## config.mk

```make
export PLATFORM = asap7
export DESIGN_NAME = alu_req_arbiter_flat
export DESIGN_NICKNAME = d
export VERILOG_FILES = /design/src/rtl/alu_pkg.sv /design/src/rtl/alu_req_arbiter_if.sv /design/src/rtl/alu4_core.sv /design/src/rtl/alu_req_arbiter.sv /design/src/flat_wrapper.sv
export SDC_FILE = /design/constraint.sdc
export NUM_CORES = 1
export LEC_CHECK = 0
export BUFFER_PORTS_ARGS = -buffer_cell BUFx2_ASAP7_75t_R
export CAP_MARGIN = 20
export CORE_AREA = 1 1 10.4 10.6
export CORNER = TC
export DETAILED_ROUTE_END_ITERATION = 8
export DIE_AREA = 0 0 11.4 11.6
export GPL_ROUTABILITY_DRIVEN = 0
export MAX_ROUTING_LAYER = M5
export PLACE_DENSITY_LB_ADDON = 0.2
export SYNTH_ARGS = -nofsm -noshare
export SYNTH_HDL_FRONTEND = slang
export SYNTH_SLANG_ARGS = --single-unit
```

## constraint.sdc

```tcl
# times in ps, capacitances in fF
create_clock -name clk -period 500 [get_ports clk]
set_input_delay 25 -clock clk [delete_from_list [all_inputs] [get_ports clk]]
set_output_delay 25 -clock clk [all_outputs]
set_load 0.5 [all_outputs]
```

## src/rtl/alu_pkg.sv

```systemverilog
// Shared definitions for the ALU request arbiter and its 4-bit ALU core.
package alu_pkg;

    localparam int unsigned OPND_W = 4;
    localparam int unsigned RES_W  = 8;

    localparam logic [2:0] OP_ADD = 3'b000;
    localparam logic [2:0] OP_SUB = 3'b001;
    localparam logic [2:0] OP_AND = 3'b010;
    localparam logic [2:0] OP_OR  = 3'b011;
    localparam logic [2:0] OP_XOR = 3'b100;
    localparam logic [2:0] OP_NOT = 3'b101;
    localparam logic [2:0] OP_SHR = 3'b110;
    localparam logic [2:0] OP_SHL = 3'b111;

    typedef enum logic [1:0] {
        S_IDLE = 2'd0,
        S_EXEC = 2'd1,
        S_RESP = 2'd2
    } state_e;

    // Request as captured at the grant handshake.
    typedef struct packed {
        logic [OPND_W-1:0] a;
        logic [OPND_W-1:0] b;
        logic [2:0]        op;
        logic              id;
    } req_t;

endpackage

```

## src/rtl/alu_req_arbiter_if.sv

```systemverilog
// Two request channels and one tagged response channel around the shared ALU.
interface alu_req_arbiter_if;
    import alu_pkg::*;

    logic              req0_valid;
    logic              req0_ready;
    logic [OPND_W-1:0] req0_a;
    logic [OPND_W-1:0] req0_b;
    logic [2:0]        req0_op;

    logic              req1_valid;
    logic              req1_ready;
    logic [OPND_W-1:0] req1_a;
    logic [OPND_W-1:0] req1_b;
    logic [2:0]        req1_op;

    logic              rsp_valid;
    logic              rsp_ready;
    logic              rsp_id;
    logic [RES_W-1:0]  rsp_data;

    // Requesters and response consumer.
    modport master (
        output req0_valid, req0_a, req0_b, req0_op,
        output req1_valid, req1_a, req1_b, req1_op,
        output rsp_ready,
        input  req0_ready, req1_ready, rsp_valid, rsp_id, rsp_data
    );

    // Arbiter.
    modport slave (
        input  req0_valid, req0_a, req0_b, req0_op,
        input  req1_valid, req1_a, req1_b, req1_op,
        input  rsp_ready,
        output req0_ready, req1_ready, rsp_valid, rsp_id, rsp_data
    );

endinterface

```

## src/rtl/alu4_core.sv

```systemverilog
// Combinational 4-bit ALU; operands zero-extended, result truncated to 8 bits.
module alu4_core
    import alu_pkg::*;
(
    input  logic [OPND_W-1:0] a,
    input  logic [OPND_W-1:0] b,
    input  logic [2:0]        op,
    output logic [RES_W-1:0]  y
);

    logic [RES_W-1:0] a_x;
    logic [RES_W-1:0] b_x;

    assign a_x = {{(RES_W-OPND_W){1'b0}}, a};
    assign b_x = {{(RES_W-OPND_W){1'b0}}, b};

    // Opcode decode.
    always_comb begin
        y = '0;
        unique case (op)
            OP_ADD:  y = a_x + b_x;
            OP_SUB:  y = a_x - b_x;
            OP_AND:  y = a_x & b_x;
            OP_OR:   y = a_x | b_x;
            OP_XOR:  y = a_x ^ b_x;
            OP_NOT:  y = ~a_x;
            OP_SHR:  y = a_x >> 1;
            OP_SHL:  y = a_x << 1;
            default: y = '0;
        endcase
    end

endmodule

```

## src/rtl/alu_req_arbiter.sv

```systemverilog
// Round-robin arbiter sequencing two requesters through one ALU core.
module alu_req_arbiter
    import alu_pkg::*;
#(
    parameter int unsigned CNT_W = 8
) (
    input  logic             clk,
    input  logic             rst,
    alu_req_arbiter_if.slave bus,
    output logic [CNT_W-1:0] done_cnt0,
    output logic [CNT_W-1:0] done_cnt1,
    output logic             busy
);

    state_e           state_q, state_d;
    req_t             req_q, req_d;
    logic             last_grant_q, last_grant_d;
    logic             rsp_valid_q, rsp_valid_d;
    logic             rsp_id_q, rsp_id_d;
    logic [RES_W-1:0] rsp_data_q, rsp_data_d;
    logic [CNT_W-1:0] cnt0_q, cnt0_d;
    logic [CNT_W-1:0] cnt1_q, cnt1_d;

    logic             grant_id;
    logic             grant0;
    logic             grant1;
    logic [RES_W-1:0] alu_y;

    alu4_core u_alu (
        .a  (req_q.a),
        .b  (req_q.b),
        .op (req_q.op),
        .y  (alu_y)
    );

    // Grant choice: sole requester wins, a tie goes to whoever did not win last.
    always_comb begin
        grant_id = 1'b0;
        if (bus.req0_valid && bus.req1_valid) begin
            grant_id = ~last_grant_q;
        end else if (bus.req1_valid) begin
            grant_id = 1'b1;
        end
        grant0 = bus.req0_valid && !grant_id;
        grant1 = bus.req1_valid && grant_id;
    end

    // Next-state, handshake and response sequencing.
    always_comb begin
        state_d        = state_q;
        req_d          = req_q;
        last_grant_d   = last_grant_q;
        rsp_valid_d    = rsp_valid_q;
        rsp_id_d       = rsp_id_q;
        rsp_data_d     = rsp_data_q;
        cnt0_d         = cnt0_q;
        cnt1_d         = cnt1_q;
        bus.req0_ready = 1'b0;
        bus.req1_ready = 1'b0;
        unique case (state_q)
            S_IDLE: begin
                bus.req0_ready = grant0;
                bus.req1_ready = grant1;
                if (grant0 || grant1) begin
                    req_d.a      = grant_id ? bus.req1_a  : bus.req0_a;
                    req_d.b      = grant_id ? bus.req1_b  : bus.req0_b;
                    req_d.op     = grant_id ? bus.req1_op : bus.req0_op;
                    req_d.id     = grant_id;
                    last_grant_d = grant_id;
                    state_d      = S_EXEC;
                end
            end
            S_EXEC: begin
                rsp_data_d  = alu_y;
                rsp_id_d    = req_q.id;
                rsp_valid_d = 1'b1;
                state_d     = S_RESP;
            end
            S_RESP: begin
                if (bus.rsp_ready) begin
                    rsp_valid_d = 1'b0;
                    if (rsp_id_q) begin
                        cnt1_d = cnt1_q + 1'b1;
                    end else begin
                        cnt0_d = cnt0_q + 1'b1;
                    end
                    state_d = S_IDLE;
                end
            end
            default: state_d = S_IDLE;
        endcase
    end

    // State registers with synchronous reset.
    always_ff @(posedge clk) begin
        if (rst) begin
            state_q      <= S_IDLE;
            req_q        <= '0;
            last_grant_q <= 1'b1;
            rsp_valid_q  <= 1'b0;
            rsp_id_q     <= 1'b0;
            rsp_data_q   <= '0;
            cnt0_q       <= '0;
            cnt1_q       <= '0;
        end else begin
            state_q      <= state_d;
            req_q        <= req_d;
            last_grant_q <= last_grant_d;
            rsp_valid_q  <= rsp_valid_d;
            rsp_id_q     <= rsp_id_d;
            rsp_data_q   <= rsp_data_d;
            cnt0_q       <= cnt0_d;
            cnt1_q       <= cnt1_d;
        end
    end

    assign bus.rsp_valid = rsp_valid_q;
    assign bus.rsp_id    = rsp_id_q;
    assign bus.rsp_data  = rsp_data_q;
    assign done_cnt0     = cnt0_q;
    assign done_cnt1     = cnt1_q;
    assign busy          = (state_q != S_IDLE);

endmodule

```

## src/flat_wrapper.sv

```systemverilog
// flat-port wrapper written by rule: the top's interface ports become plain ports
module alu_req_arbiter_flat import alu_pkg::*;
#(
    parameter int unsigned CNT_W = 8
)
  (clk, rst, done_cnt0, done_cnt1, busy, bus_req0_valid, bus_req0_a, bus_req0_b, bus_req0_op, bus_req1_valid, bus_req1_a, bus_req1_b, bus_req1_op, bus_rsp_ready, bus_req0_ready, bus_req1_ready, bus_rsp_valid, bus_rsp_id, bus_rsp_data);
  alu_req_arbiter_if bus_i ();
  input  logic clk;
  input  logic rst;
  output logic [CNT_W-1:0] done_cnt0;
  output logic [CNT_W-1:0] done_cnt1;
  output logic busy;
  input wire logic [$bits(bus_i.req0_valid)-1:0] bus_req0_valid;
  input wire logic [$bits(bus_i.req0_a)-1:0] bus_req0_a;
  input wire logic [$bits(bus_i.req0_b)-1:0] bus_req0_b;
  input wire logic [$bits(bus_i.req0_op)-1:0] bus_req0_op;
  input wire logic [$bits(bus_i.req1_valid)-1:0] bus_req1_valid;
  input wire logic [$bits(bus_i.req1_a)-1:0] bus_req1_a;
  input wire logic [$bits(bus_i.req1_b)-1:0] bus_req1_b;
  input wire logic [$bits(bus_i.req1_op)-1:0] bus_req1_op;
  input wire logic [$bits(bus_i.rsp_ready)-1:0] bus_rsp_ready;
  output wire logic [$bits(bus_i.req0_ready)-1:0] bus_req0_ready;
  output wire logic [$bits(bus_i.req1_ready)-1:0] bus_req1_ready;
  output wire logic [$bits(bus_i.rsp_valid)-1:0] bus_rsp_valid;
  output wire logic [$bits(bus_i.rsp_id)-1:0] bus_rsp_id;
  output wire logic [$bits(bus_i.rsp_data)-1:0] bus_rsp_data;
  assign bus_i.req0_valid = bus_req0_valid;
  assign bus_i.req0_a = bus_req0_a;
  assign bus_i.req0_b = bus_req0_b;
  assign bus_i.req0_op = bus_req0_op;
  assign bus_i.req1_valid = bus_req1_valid;
  assign bus_i.req1_a = bus_req1_a;
  assign bus_i.req1_b = bus_req1_b;
  assign bus_i.req1_op = bus_req1_op;
  assign bus_i.rsp_ready = bus_rsp_ready;
  assign bus_req0_ready = bus_i.req0_ready;
  assign bus_req1_ready = bus_i.req1_ready;
  assign bus_rsp_valid = bus_i.rsp_valid;
  assign bus_rsp_id = bus_i.rsp_id;
  assign bus_rsp_data = bus_i.rsp_data;
  alu_req_arbiter #(.CNT_W(CNT_W)) u_core (.clk(clk), .rst(rst), .bus(bus_i), .done_cnt0(done_cnt0), .done_cnt1(done_cnt1), .busy(busy));
endmodule
```

## asap7_excerpts/config.mk

```make
# Some lines of asap7/config.mk
# The design's config.mk overrides what is set with ?=.
export DONT_USE_CELLS          = *x1p*_ASAP7* *xp*_ASAP7*
export DONT_USE_CELLS          += SDF* ICG*
export IO_PLACER_H             ?= M4
export IO_PLACER_V             ?= M5
export MIN_ROUTING_LAYER       ?= M2
export MIN_CLK_ROUTING_LAYER   ?= M4
export MAX_ROUTING_LAYER       ?= M7
```

## asap7_excerpts/tech.lef

```lef
# Some lines of asap7/lef/asap7_tech_1x_201209.lef
LAYER M2
  TYPE ROUTING ;
  DIRECTION HORIZONTAL ;
  WIDTH 0.018 ;
  PITCH 0.045 0.036 ;
END M2
LAYER M3
  TYPE ROUTING ;
  DIRECTION VERTICAL ;
  PITCH 0.036 ;
  WIDTH 0.018 ;
END M3
LAYER M4
  TYPE ROUTING ;
  DIRECTION HORIZONTAL ;
  PITCH 0.048 ;
  WIDTH 0.024 ;
END M4
LAYER M5
  TYPE ROUTING ;
  DIRECTION VERTICAL ;
  PITCH 0.048 ;
  WIDTH 0.024 ;
END M5
LAYER M6
  TYPE ROUTING ;
  DIRECTION HORIZONTAL ;
  PITCH 0.064 ;
  WIDTH 0.032 ;
END M6
LAYER M7
  TYPE ROUTING ;
  DIRECTION VERTICAL ;
  PITCH 0.064 ;
  WIDTH 0.032 ;
  TYPE ROUTING ;
  DIRECTION VERTICAL ;
END M7
# Some lines of asap7/lef/asap7sc7p5t_28_R_1x_220121a.lef
SITE asap7sc7p5t
  CLASS CORE ;
  SIZE 0.054 BY 0.270 ;
END asap7sc7p5t
```

## asap7_excerpts/setRC.tcl

```tcl
# Some lines of asap7/setRC.tcl
# kohm/um and fF/um, for estimates until the routed wires are extracted.
set_layer_rc -layer M2 -resistance 4.62311E-02 -capacitance 1.84542E-01
set_layer_rc -layer M3 -resistance 3.63251E-02 -capacitance 1.53955E-01
set_layer_rc -layer M4 -resistance 2.03083E-02 -capacitance 1.89434E-01
set_layer_rc -layer M5 -resistance 1.93005E-02 -capacitance 1.71593E-01
set_layer_rc -layer M6 -resistance 1.18619E-02 -capacitance 1.76146E-01
set_layer_rc -layer M7 -resistance 1.25311E-02 -capacitance 1.47030E-01
set_wire_rc -signal -resistance 3.23151E-02 -capacitance 1.73323E-01
set_wire_rc -clock -resistance 5.13971E-02 -capacitance 1.44549E-01
```

## asap7_excerpts/cells.lib

```liberty
/* Excerpt of the cell library that the flow read, with its values unchanged. It holds, for a
   selection of cell families, the type with the most instances after synthesis of the first run. It
   also covers part of the worst setup path after synthesis of the first run. Some of that path's
   arcs have their delay table, with only the index points near the path's slews and loads. Where
   several tables fit an arc's edges, the slowest sets its delay; tables that set no delay on this
   path are left out. Further tables are examples, with their first few index points only. All files
   have the units and conditions of the first. Everything else is left out. */
/* asap7/lib/NLDM/asap7sc7p5t_AO_RVT_TT_nldm_211120.lib.gz */
library (asap7sc7p5t_AO_RVT_TT_nldm_211120) {
  delay_model : table_lookup;
  capacitive_load_unit (1,ff);
  leakage_power_unit : "1pW";
  time_unit : "1ps";
  voltage_unit : "1V";
  input_threshold_pct_fall : 50;
  input_threshold_pct_rise : 50;
  nom_temperature : 25;
  nom_voltage : 0.7;
  output_threshold_pct_fall : 50;
  output_threshold_pct_rise : 50;
  slew_lower_threshold_pct_fall : 10;
  slew_lower_threshold_pct_rise : 10;
  slew_upper_threshold_pct_fall : 90;
  slew_upper_threshold_pct_rise : 90;
  operating_conditions (PVT_0P7V_25C) {
    process : 1;
    temperature : 25;
    voltage : 0.7;
  }
  lu_table_template (delay_template_7x7_x1) {
    variable_1 : input_net_transition;
    variable_2 : total_output_net_capacitance;
  }
  cell (AOI221x1_ASAP7_75t_R) {
    area : 0.20412;
    pin (Y) {
      direction : output;
      function : "(!A1 * !B1 * !C) + (!A1 * !B2 * !C) + (!A2 * !B1 * !C) + (!A2 * !B2 * !C)";
      max_capacitance : 46.08;
      timing () {
        related_pin : "B1";
        timing_sense : negative_unate;
        timing_type : combinational;
        when : "(A1 * !A2 * B2 * !C)";
        cell_rise (delay_template_7x7_x1) {
          index_1 ("5, 10, 20");
          index_2 ("0.72, 1.44, 2.88");
          values ( \
            "13.1439, 17.3886, 25.7706", \
            "14.4422, 18.7248, 27.1468", \
            "16.8971, 21.2242, 29.6659" \
          );
        }
      }
    }
    pin (A1) {
      direction : input;
      capacitance : 0.882277;
    }
    pin (A2) {
      direction : input;
      capacitance : 0.835462;
    }
    pin (B1) {
      direction : input;
      capacitance : 0.88196;
    }
    pin (B2) {
      direction : input;
      capacitance : 0.841105;
    }
    pin (C) {
      direction : input;
      capacitance : 0.869254;
    }
  }
}
/* asap7/lib/NLDM/asap7sc7p5t_INVBUF_RVT_TT_nldm_220122.lib.gz */
library (asap7sc7p5t_INVBUF_RVT_TT_nldm_211120) {
  lu_table_template (delay_template_7x7_x1) {
    variable_1 : input_net_transition;
    variable_2 : total_output_net_capacitance;
  }
  cell (BUFx2_ASAP7_75t_R) {
    area : 0.0729;
    pin (Y) {
      direction : output;
      function : "A";
      max_capacitance : 92.16;
      timing () {
        related_pin : "A";
        timing_sense : positive_unate;
        timing_type : combinational;
        cell_fall (delay_template_7x7_x1) {
          index_1 ("5, 10");
          index_2 ("1.44, 2.88, 5.76, 11.52");
          values ( \
            "18.469, 21.5177, 26.7805, 36.4587", \
            "20.1543, 23.2247, 28.4881, 38.1668" \
          );
        }
      }
    }
    pin (A) {
      direction : input;
      capacitance : 0.534279;
    }
  }
  cell (INVx1_ASAP7_75t_R) {
    area : 0.04374;
    leakage_power () {
      value : 51.1588;
    }
    pin (Y) {
      direction : output;
      function : "!A";
      max_capacitance : 46.08;
    }
    pin (A) {
      direction : input;
      capacitance : 0.619928;
    }
  }
}
/* asap7/lib/NLDM/asap7sc7p5t_SEQ_RVT_TT_nldm_220123.lib */
library (asap7sc7p5t_SEQ_RVT_TT_nldm_220123) {
  lu_table_template (delay_template_7x7) {
    variable_1 : input_net_transition;
    variable_2 : total_output_net_capacitance;
  }
  power_lut_template (passive_power_template_7x1) {
    variable_1 : input_transition_time;
  }
  cell (DFFHQNx1_ASAP7_75t_R) {
    area : 0.2916;
    leakage_power () {
      value : 229.737;
    }
    pin (QN) {
      direction : output;
      function : "IQN";
      max_capacitance : 46.08;
      timing () {
        related_pin : "CLK";
        timing_sense : non_unate;
        timing_type : rising_edge;
        cell_fall (delay_template_7x7) {
          index_1 ("5, 10");
          index_2 ("2.88, 5.76");
          values ( \
            "58.9449, 71.3712", \
            "60.6831, 73.1098" \
          );
        }
      }
    }
    pin (CLK) {
      direction : input;
      capacitance : 0.474736;
      internal_power () {
        when : "(!D * !QN)";
        fall_power (passive_power_template_7x1) {
          index_1 ("5, 10");
          values ( \
            "0.573837, 0.570405" \
          );
        }
      }
    }
    pin (D) {
      direction : input;
      capacitance : 0.558822;
    }
    ff (IQN,IQNN) {
      clocked_on : "CLK";
      next_state : "!D";
    }
  }
}
/* asap7/lib/NLDM/asap7sc7p5t_SIMPLE_RVT_TT_nldm_211120.lib.gz */
library (asap7sc7p5t_SIMPLE_RVT_TT_nldm_211120) {
  lu_table_template (delay_template_7x7_x1) {
    variable_1 : input_net_transition;
    variable_2 : total_output_net_capacitance;
  }
  cell (AND4x1_ASAP7_75t_R) {
    area : 0.10206;
    pin (Y) {
      direction : output;
      function : "(A * B * C * D)";
      max_capacitance : 46.08;
      timing () {
        related_pin : "D";
        timing_sense : positive_unate;
        timing_type : combinational;
        cell_fall (delay_template_7x7_x1) {
          index_1 ("5, 10");
          index_2 ("0.72, 1.44");
          values ( \
            "15.9667, 18.724", \
            "17.7459, 20.509" \
          );
        }
      }
    }
    pin (A) {
      direction : input;
      capacitance : 0.59462;
    }
    pin (B) {
      direction : input;
      capacitance : 0.552521;
    }
    pin (C) {
      direction : input;
      capacitance : 0.549304;
    }
    pin (D) {
      direction : input;
      capacitance : 0.567779;
    }
  }
  cell (FAx1_ASAP7_75t_R) {
    area : 0.20412;
    pin (CON) {
      direction : output;
      function : "(!A * !B) + (!A * !CI) + (!B * !CI)";
      max_capacitance : 46.08;
      timing () {
        related_pin : "CI";
        timing_sense : negative_unate;
        timing_type : combinational;
        when : "(!A * B)";
        cell_rise (delay_template_7x7_x1) {
          index_1 ("10, 20");
          index_2 ("0.72, 1.44, 2.88");
          values ( \
            "20.0723, 25.8776, 37.3081", \
            "23.0903, 28.9828, 40.3977" \
          );
        }
      }
    }
    pin (SN) {
      direction : output;
      function : "(A * B * !CI) + (A * !B * CI) + (!A * B * CI) + (!A * !B * !CI)";
      max_capacitance : 46.08;
      timing () {
        related_pin : "CI";
        timing_sense : non_unate;
        timing_type : combinational;
        cell_fall (delay_template_7x7_x1) {
          index_1 ("40, 80");
          index_2 ("0.72, 1.44");
          values ( \
            "47.3049, 60.9557", \
            "57.1755, 72.532" \
          );
        }
      }
    }
    pin (A) {
      direction : input;
      capacitance : 1.82696;
    }
    pin (B) {
      direction : input;
      capacitance : 1.99671;
    }
    pin (CI) {
      direction : input;
      capacitance : 1.49446;
    }
  }
  cell (NAND2x1_ASAP7_75t_R) {
    area : 0.08748;
    leakage_power () {
      value : 91.2355;
    }
    pin (Y) {
      direction : output;
      function : "(!A) + (!B)";
      max_capacitance : 46.08;
    }
    pin (A) {
      direction : input;
      capacitance : 0.990183;
    }
    pin (B) {
      direction : input;
      capacitance : 0.990331;
    }
  }
  cell (OR2x2_ASAP7_75t_R) {
    area : 0.08748;
    pin (Y) {
      direction : output;
      function : "(A) + (B)";
      max_capacitance : 92.16;
      timing () {
        related_pin : "A";
        timing_sense : positive_unate;
        timing_type : combinational;
        cell_fall (delay_template_7x7_x1) {
          index_1 ("20, 40, 80");
          index_2 ("1.44, 2.88, 5.76");
          values ( \
            "27.2694, 30.695, 36.3814", \
            "31.9169, 35.3714, 41.1203", \
            "38.7276, 42.3863, 48.3044" \
          );
        }
      }
    }
    pin (A) {
      direction : input;
      capacitance : 0.506717;
    }
    pin (B) {
      direction : input;
      capacitance : 0.520764;
    }
  }
}
```

### Cells and area after synthesis of the first run, for the excerpt's cell types

Instances and area
* INVx1: count 42, area of all instances 1.837 µm²
* DFFHQNx1: count 39, area of all instances 11.372 µm²
* NAND2x1: count 28, area of all instances 2.449 µm²
* BUFx2: count 19, area of all instances 1.385 µm²
* OR2x2: count 6, area of all instances 0.525 µm²
* FAx1: count 3, area of all instances 0.612 µm²
* AND4x1: count 3, area of all instances 0.306 µm²
* AOI221x1: count 2, area of all instances 0.408 µm²
* types not in the excerpt (22): count 150, area of all instances 15.426 µm²
* total: count 292, area of all instances 34.321 µm²

### Slew, load and delay along the worst setup path after synthesis of the first run

OpenSTA, ideal clock, no wires.

* kind: register -> register
* launch clock arrival: 0.0 ps

Arcs
* DFFHQNx1: arc CLK to QN, edge in and out rise to fall, input slew 0.0 ps, fanout 6, load 3.45 fF, arc delay 59.7 ps, output arrival 59.7 ps
* OR2x2: arc A to Y, edge in and out fall to fall, input slew 38.5 ps, fanout 1, load 0.53 fF, arc delay 29.4 ps, output arrival 89.1 ps
* BUFx2: arc A to Y, edge in and out fall to fall, input slew 8.8 ps, fanout 3, load 3.07 fF, arc delay 23.2 ps, output arrival 112.2 ps
* FAx1: arc CI to CON, edge in and out fall to rise, input slew 14.9 ps, fanout 2, load 2.61 fF, arc delay 36.7 ps, output arrival 148.9 ps
* FAx1: arc CI to SN, edge in and out rise to fall, input slew 72.9 ps, fanout 1, load 0.51 fF, arc delay 51.0 ps, output arrival 199.9 ps
* OR2x2: arc A to Y, edge in and out fall to fall, input slew 33.2 ps, fanout 1, load 0.55 fF, arc delay 28.2 ps, output arrival 228.1 ps
* AND4x1: arc D to Y, edge in and out fall to fall, input slew 8.7 ps, fanout 1, load 0.57 fF, arc delay 16.7 ps, output arrival 244.8 ps
* AO21x1: arc B to Y, edge in and out fall to fall, input slew 7.7 ps, fanout 1, load 0.88 fF, arc delay 22.2 ps, output arrival 267.0 ps
* AOI221x1: arc B1 to Y, edge in and out fall to rise, input slew 11.4 ps, fanout 1, load 0.56 fF, arc delay 13.8 ps, output arrival 280.8 ps

* arrival: 280.8 ps
* data required time: 478.6 ps
* path slack: 197.8 ps

==> out/results.tsv, run 1 <==
metric	value	unit
drt wl/cell	1.56	um
sequential share of power	44.0	%
synth warn	1	
Tcrit/Tclk final	61.1	%
Clock power frac	28.4	%
core region area	88.3	sq um
fmax	3270	MHz
hpwl dp	484	um
Peak VDD IR	0.00158	V
router iterations before antenna repair	4	
commonest non-fill, non-tap cell in the layout	BUFx2	
Power per Cell Area	6430	mW/mm^2
Net Switching	77.2	uW
synthesized cell area	34.3	sq um
multi-input logic area	19.5	sq um
Setup violations, final	0	
CTS root buf	BUFx2	
syn_nets	322	
drc violations	0	
Design Area, Final	40.1	sq um
Die W	11.4	um
nets	365	
largest net degree at the start of global routing	34	
routed via count	2457	
clk buf depth	2	
vias in the first global route	2404	
CP endpoint kind	flop	
max-cap viol count	0	
Clock Skew	5.19	ps
Combinational Power Share	27.5	%
Post-CTS Setup Repair Bufs	0	
initial core utilization	38.9	%
critical path type	flop to flop	
setup_tns	0	ps
gate count of the mapped netlist	292	
Slew Limit Fails	0	
final hold vios	0	
Filler Cell Count	507	
Slew headroom	35.7	%
ANT cells	0	
initial DRC count	58	
mean post-synth cell area	0.118	sq um
CTS H-tree depth	2	
CP Max Fanout	8	
CTS buffer count	5	
post_cts resized	0	
Hold Path Class	input pin to flop	
CTS tree	done	
GRT Total Usage	7.89	%
post-synth cell types	30	
gr ovfl total	0	
most frequent cells in the layout	BUFx2, INVx1, DFFHQNx1	
M2 wire length	285	um
Synth Register Bits	39	
DIE AREA	132	sq um
placed cell areas	38.9	sq um
Vias per Instance	6.05	
final WL	633	um
Worst Setup Start Kind	flop	
CTS Sinks	39	
Internal Power	180	uW
insertion delay to the later sink of the worst-skew pair	55	ps
RSZ-0062 raised after global routing	no	
row count	35	
post-synthesis sequential area ratio	33.1	%
outcome	finished clean	
Area Overhead vs Synth	16.7	%
I/O Buffers	55	
Register Area	11.4	sq um
post-route ant nets	0	
CTS hold repair buffers	1	
LEAKAGE	0.0347	uW
CP arrival	350	ps
WL M4	39	um
die height	11.6	um
Net Sw Frac	30.0	%
I/O pin cnt	56	
M3 Wirelength	287	um
Overall Power	257	uW
first-pass GRT wire length	1080	um
Worst Tran Pin Value	206	ps
layout cell share with drive strength beyond 1	38.4	%
WP data required	544	ps
clock slew at reported path FFs	40	ps
Final min period	305	ps
logic make-up (layout without fill, tap and decap cells):
kind of cell	Yosys count	in the layout	synth area share, %
and+or+nand+nor	103	103	27.1
DFF	39	39	33.1
xor gates and xnor gates	8	8	3.82
buffers and inverters	64	108	9.98
adders and majority gates	7	7	3.31
AOI/OAI and AO/OA	71	71	22.7
layout make-up:
cell class | instances | share of cell area [%]
inverters | 44 | 4.88
repair buffers | 56 | 10.2
clock buffers | 8 | 2.69
well taps | 70 | 5.10
flip-flops and latches | 39 | 28.4
multi-input cells | 189 | 48.7
flip-flops by register name, indices dropped and copies added, names as in the netlist:
signal,flops
u_core.bus.rsp_id,1
u_core.done_cnt0,8
u_core.done_cnt1,8
u_core.bus.rsp_data,6
u_core.req_q,12
u_core.state_q,2
u_core.bus.rsp_valid,1
u_core.last_grant_q,1
critical path, cell delays in order, from the launching register on:
cell      delay (ps)
DFFHQNx1          96
FAx1              54
FAx1              38
XNOR2x2           43
AO21x1            22
AOI21x1           12
OA31x2            29
path summary, 6_finish.rpt:
| kind | startpoint | endpoint | slack, ps | cells past startpoint |
|---|---|---|---|---|
| max | u_core.req_q[9] | u_core.bus.rsp_data[3] | 195 | 6 |
| min | rst | u_core.bus.rsp_valid | 6 | 3 |
| max reg2reg | u_core.req_q[9] | u_core.bus.rsp_data[3] | 195 | 6 |
| min reg2reg | u_core.bus.rsp_data[2] | u_core.bus.rsp_data[2] | 61 | 1 |
cell usage after synthesis:
cell      count  share of area (%)
BUFx2        19                4.0
XNOR2x2       6                2.8
INVx1        42                5.4
OAI21x1       5                1.7
AND4x1        3               0.89
OR4x1         2               0.59
NOR2x1        5                1.3
OR3x1        13                3.3
OR2x2         6                1.5
AOI211x1      1               0.51
XNOR2x1       2                1.0
NAND2x1      28                7.1
DFFHQNx1     39                 33
OA21x2       11                3.3
AO22x1        2               0.76
BUFx3         1               0.25
OA211x2      14                4.8
OA31x2        1               0.64
AND2x2       20                5.1
MAJx2         4                1.5
AO21x1       27                6.9
AND2x4        1               0.42
FAx1          3                1.8
AOI21x1       3                1.0
AOI221x1      2                1.2
AO221x1       3                1.3
OR5x1         5                1.7
AO32x1        2               0.68
AND3x1       20                5.1
INVx2         2               0.34
through the flow:
step	setup slack, ps	instances	utilization [%]	hold WS [ps]
after floorplan	198	292	-	49.8
after global placement	199	397	44.1	57.4
after detailed placement	197	397	44.1	57.6
after CTS	194	406	45.4	4.12
after global routing	184	406	45.4	3.45
final	195	406	45.4	6.16
power groups by stage:
| stage | clock (uW) | sequential, uW | combinational, uW |
|---|---|---|---|
| 3_3_place_gp | 0 | 118 | 71.0 |
| 4_1_cts | 75.1 | 113 | 71.2 |
| 5_1_grt | 77.3 | 114 | 74.5 |
| 2_1_floorplan | 0 | 110 | 67.9 |
| 6_report | 73.2 | 113 | 70.9 |
| 3_5_place_dp | 0 | 118 | 70.9 |
per-layer routing:
| layer | vias up | GRT usage (%) | part of all wire, % |
|---|---|---|---|
| M1 | 1052 | - | - |
| M2 | 1263 | 14.5 | 45 |
| M3 | 111 | 11.5 | 45 |
| M4 | 31 | 1.66 | 6.2 |
| M5 | 0 | 1.93 | 3.2 |
| M6 | 0 | - | 0 |
| M7 | - | - | 0 |
Power figures use the tool's default switching activity.
==> run 2: changes to the inputs <==
ABC_AREA = 1   (was default)
CORE_AREA = 1 1 10.9 11.1   (was 1 1 10.4 10.6)
DIE_AREA = 0 0 11.9 12.1   (was 0 0 11.4 11.6)
clock period = 270 ps   (was 500 ps; I/O delays follow)
==> run 2 against run 1 <==
Effect of this change: the flow now finishes with violations (setup timing); setup slack lost 210 ps; combinational power up 140%; clock power is 82% higher; largest cell class unchanged; via count up 15%; maximum frequency is 7.7% higher; final cell count grew 21%; critical endpoint is now u_core.bus.rsp_data[2]; global-route usage is 0.37 points higher; largest power group unchanged.
==> out/results.tsv, run 2 <==
metric	value	unit
simple-gate share of the synthesized area	30.9	%
gate count of the mapped netlist	334	
initial core utilization	38.6	%
most frequent cells in the layout	BUFx2, INVx1, NAND2x1	
failing checks	setup timing	
gr ovfl total	0	
outcome	finished with violations	
Critical R2R Capture	u_core.bus.rsp_data[2]	
hold_ws	4.36	ps
vias in the first global route	2753	
drc violations	0	
PnR worst setup slack	-13.7	ps
nets	445	
Filler Cell Count	573	
CTS tree	done	
Internal Power	343	uW
DIE AREA	144	sq um
top cell type by total area after synthesis	DFFHQNx1	
commonest cells in the netlist	INVx1, NAND2x1, DFFHQNx1	
XOR/XNOR Fraction of Synth Area	2.96	%
I/O Buffers	55	
ys async rst share	0	%
post-synthesis sequential area ratio	30.0	%
complex-gate fraction of the synthesized area	24.2	%
core region area	98.2	sq um
Peak VDD IR	0.00296	V
row count	37	
mean post-synth cell area	0.113	sq um
setup_tns	-13.7	ps
hpwl dp	570	um
critical path type	flop to flop	
clock slew at reported path FFs	37	ps
RSZ-0062 raised after global routing	yes	
multi-input logic area	22.7	sq um
CP arrival	329	ps
Die W	11.9	um
Clock Skew	5.88	ps
Worst Tran Pin Value	144	ps
fmax	3530	MHz
synthesized cell area	37.9	sq um
max reg flops	12	
worst hold path endpoint	u_core.req_q[10]	
GRT Total Usage	8.26	%
placed cells	466	
largest family of logic cells by synthesized area	simple AND/OR/NAND/NOR gates	
CTS H-tree depth	2	
Worst Setup Start Kind	flop	
Vias per Instance	5.75	
Clock power frac	26.5	%
Design Area, Final	46.8	sq um
Slew headroom	54.9	%
Combinational Power Share	34.1	%
insertion delay to the later sink of the worst-skew pair	55	ps
Final min period	284	ps
CTS buffer count	5	
syn_nets	364	
post-synth cell types	29	
Register Area	11.4	sq um
most flop-heavy register	u_core.req_q	
CTS root buf	BUFx2	
CP endpoint kind	flop	
LEAKAGE	0.0410	uW
Min-Delay Path Depth	4	
I/O pin cnt	56	
final hold vios	0	
placed cell areas	44.5	sq um
CTS Sinks	39	
drt wl/cell	1.45	um
Post-Layout Cell Count	490	
R2R depth	9	
Area Overhead vs Synth	23.6	%
routed via count	2817	
Net Switching	160	uW
sequential share of power	39.4	%
hold path start	bus_req0_a[2]	
Hold Path Class	input pin to flop	
layout cell share with drive strength beyond 1	34.4	%
Slew Limit Fails	0	
initial DRC count	47	
die height	12.1	um
Synth Register Bits	39	
post-route ant nets	0	
ANT cells	0	
Net Sw Frac	31.8	%
largest net degree at the start of global routing	20	
R2R Setup Slk	-14	ps
max-cap viol count	0	
Power per Cell Area	10700	mW/mm^2
Tcrit/Tclk final	105	%
Synth top area share	30.0	%
top cells by area, synth	DFFHQNx1, NAND2x1, AO21x1, AND3x1, NOR2x1	
most frequent cell after synthesis	INVx1	
Overall Power	502	uW
WP data required	315	ps
final WL	711	um
first-pass GRT wire length	1210	um
synth warn	1	
Setup violations, final	1	
Adder-Cell Fraction of Synth Area	1.62	%
Main synth FF type	DFFHQNx1	
reg2reg start	u_core.req_q[8]	
CP Max Fanout	3	
router iterations before antenna repair	2	
clk buf depth	2	
commonest non-fill, non-tap cell in the layout	BUFx2	
[run 2: layer usage]
layer	share of wire (%)	track usage (%)	wire length, um	vias up
M7	0	-	0	-
M6	0	-	0	0
M5	3.8	1.99	27	0
M4	5.9	1.88	42	30
M3	46	12.2	324	100
M2	44	14.9	316	1458
M1	-	-	-	1229
[run 2: how the worst max path moves through the flow]
stage                    start                      to  slack (ps)  cells after the start
6_report       u_core.req_q[8]  u_core.bus.rsp_data[2]         -14                      9
5_1_grt        u_core.req_q[8]  u_core.bus.rsp_data[2]         -23                      9
4_1_cts        u_core.req_q[8]  u_core.bus.rsp_data[2]         -12                      9
3_5_place_dp   u_core.req_q[8]  u_core.bus.rsp_data[2]         -19                      9
3_3_place_gp   u_core.req_q[8]  u_core.bus.rsp_data[2]         -15                      9
2_1_floorplan  u_core.req_q[4]  u_core.bus.rsp_data[2]         -31                      9
[run 2: repair_timing]
action / 4_1_cts / 5_1_grt
setup buffers: 0 / 1
cloned: 0 / 0
gates resized for setup: 3 / 1
endpoints found under the hold margin: 14 / 1
hold buffers: 14 / 1
setup endpoints to repair: 2 / 3
pin swaps: 4 / 0
[run 2: logic make-up after synthesis]
family / after synthesis
AND/OR/NAND/NOR: 127
AO/OA/AOI/OAI: 88
buffers and inverters: 70
flip-flops: 39
XOR/XNOR: 7
adder cells (fa/ha/maj): 3
[run 2: power groups by stage]
stage | clock network (uW) | registers (uW) | logic, uW
floorplan | 0 | 204 | 135
global placement | 0 | 205 | 166
detailed placement | 0 | 206 | 167
CTS | 135 | 198 | 172
global route | 141 | 199 | 181
finish | 133 | 198 | 171
[run 2: through the flow]
step	utilization, %	worst slack [ps]
floorplan	-	-31.3
global placement	45.3	-14.7
detailed placement	45.3	-18.9
CTS	47.5	-12.5
global route	47.7	-23.0
finish	47.7	-13.7
[run 2: cell type report]
type	instances	area share [%]
timing repair buffer	92	15.3
clock buffer	8	2.30
inverter	52	5.14
tap	74	4.61
multi-input combinational	225	48.4
sequential	39	24.3
[run 2: worst max-delay path, cell delays in order (launching register included)]
cell	delay, ps
DFFHQNx1	64
INVx2	16
NAND2x2	17
FAx1	29
FAx1	60
OR3x1	34
OA21x2	19
NAND2x1	12
NOR2x1	13
AOI21x1	11
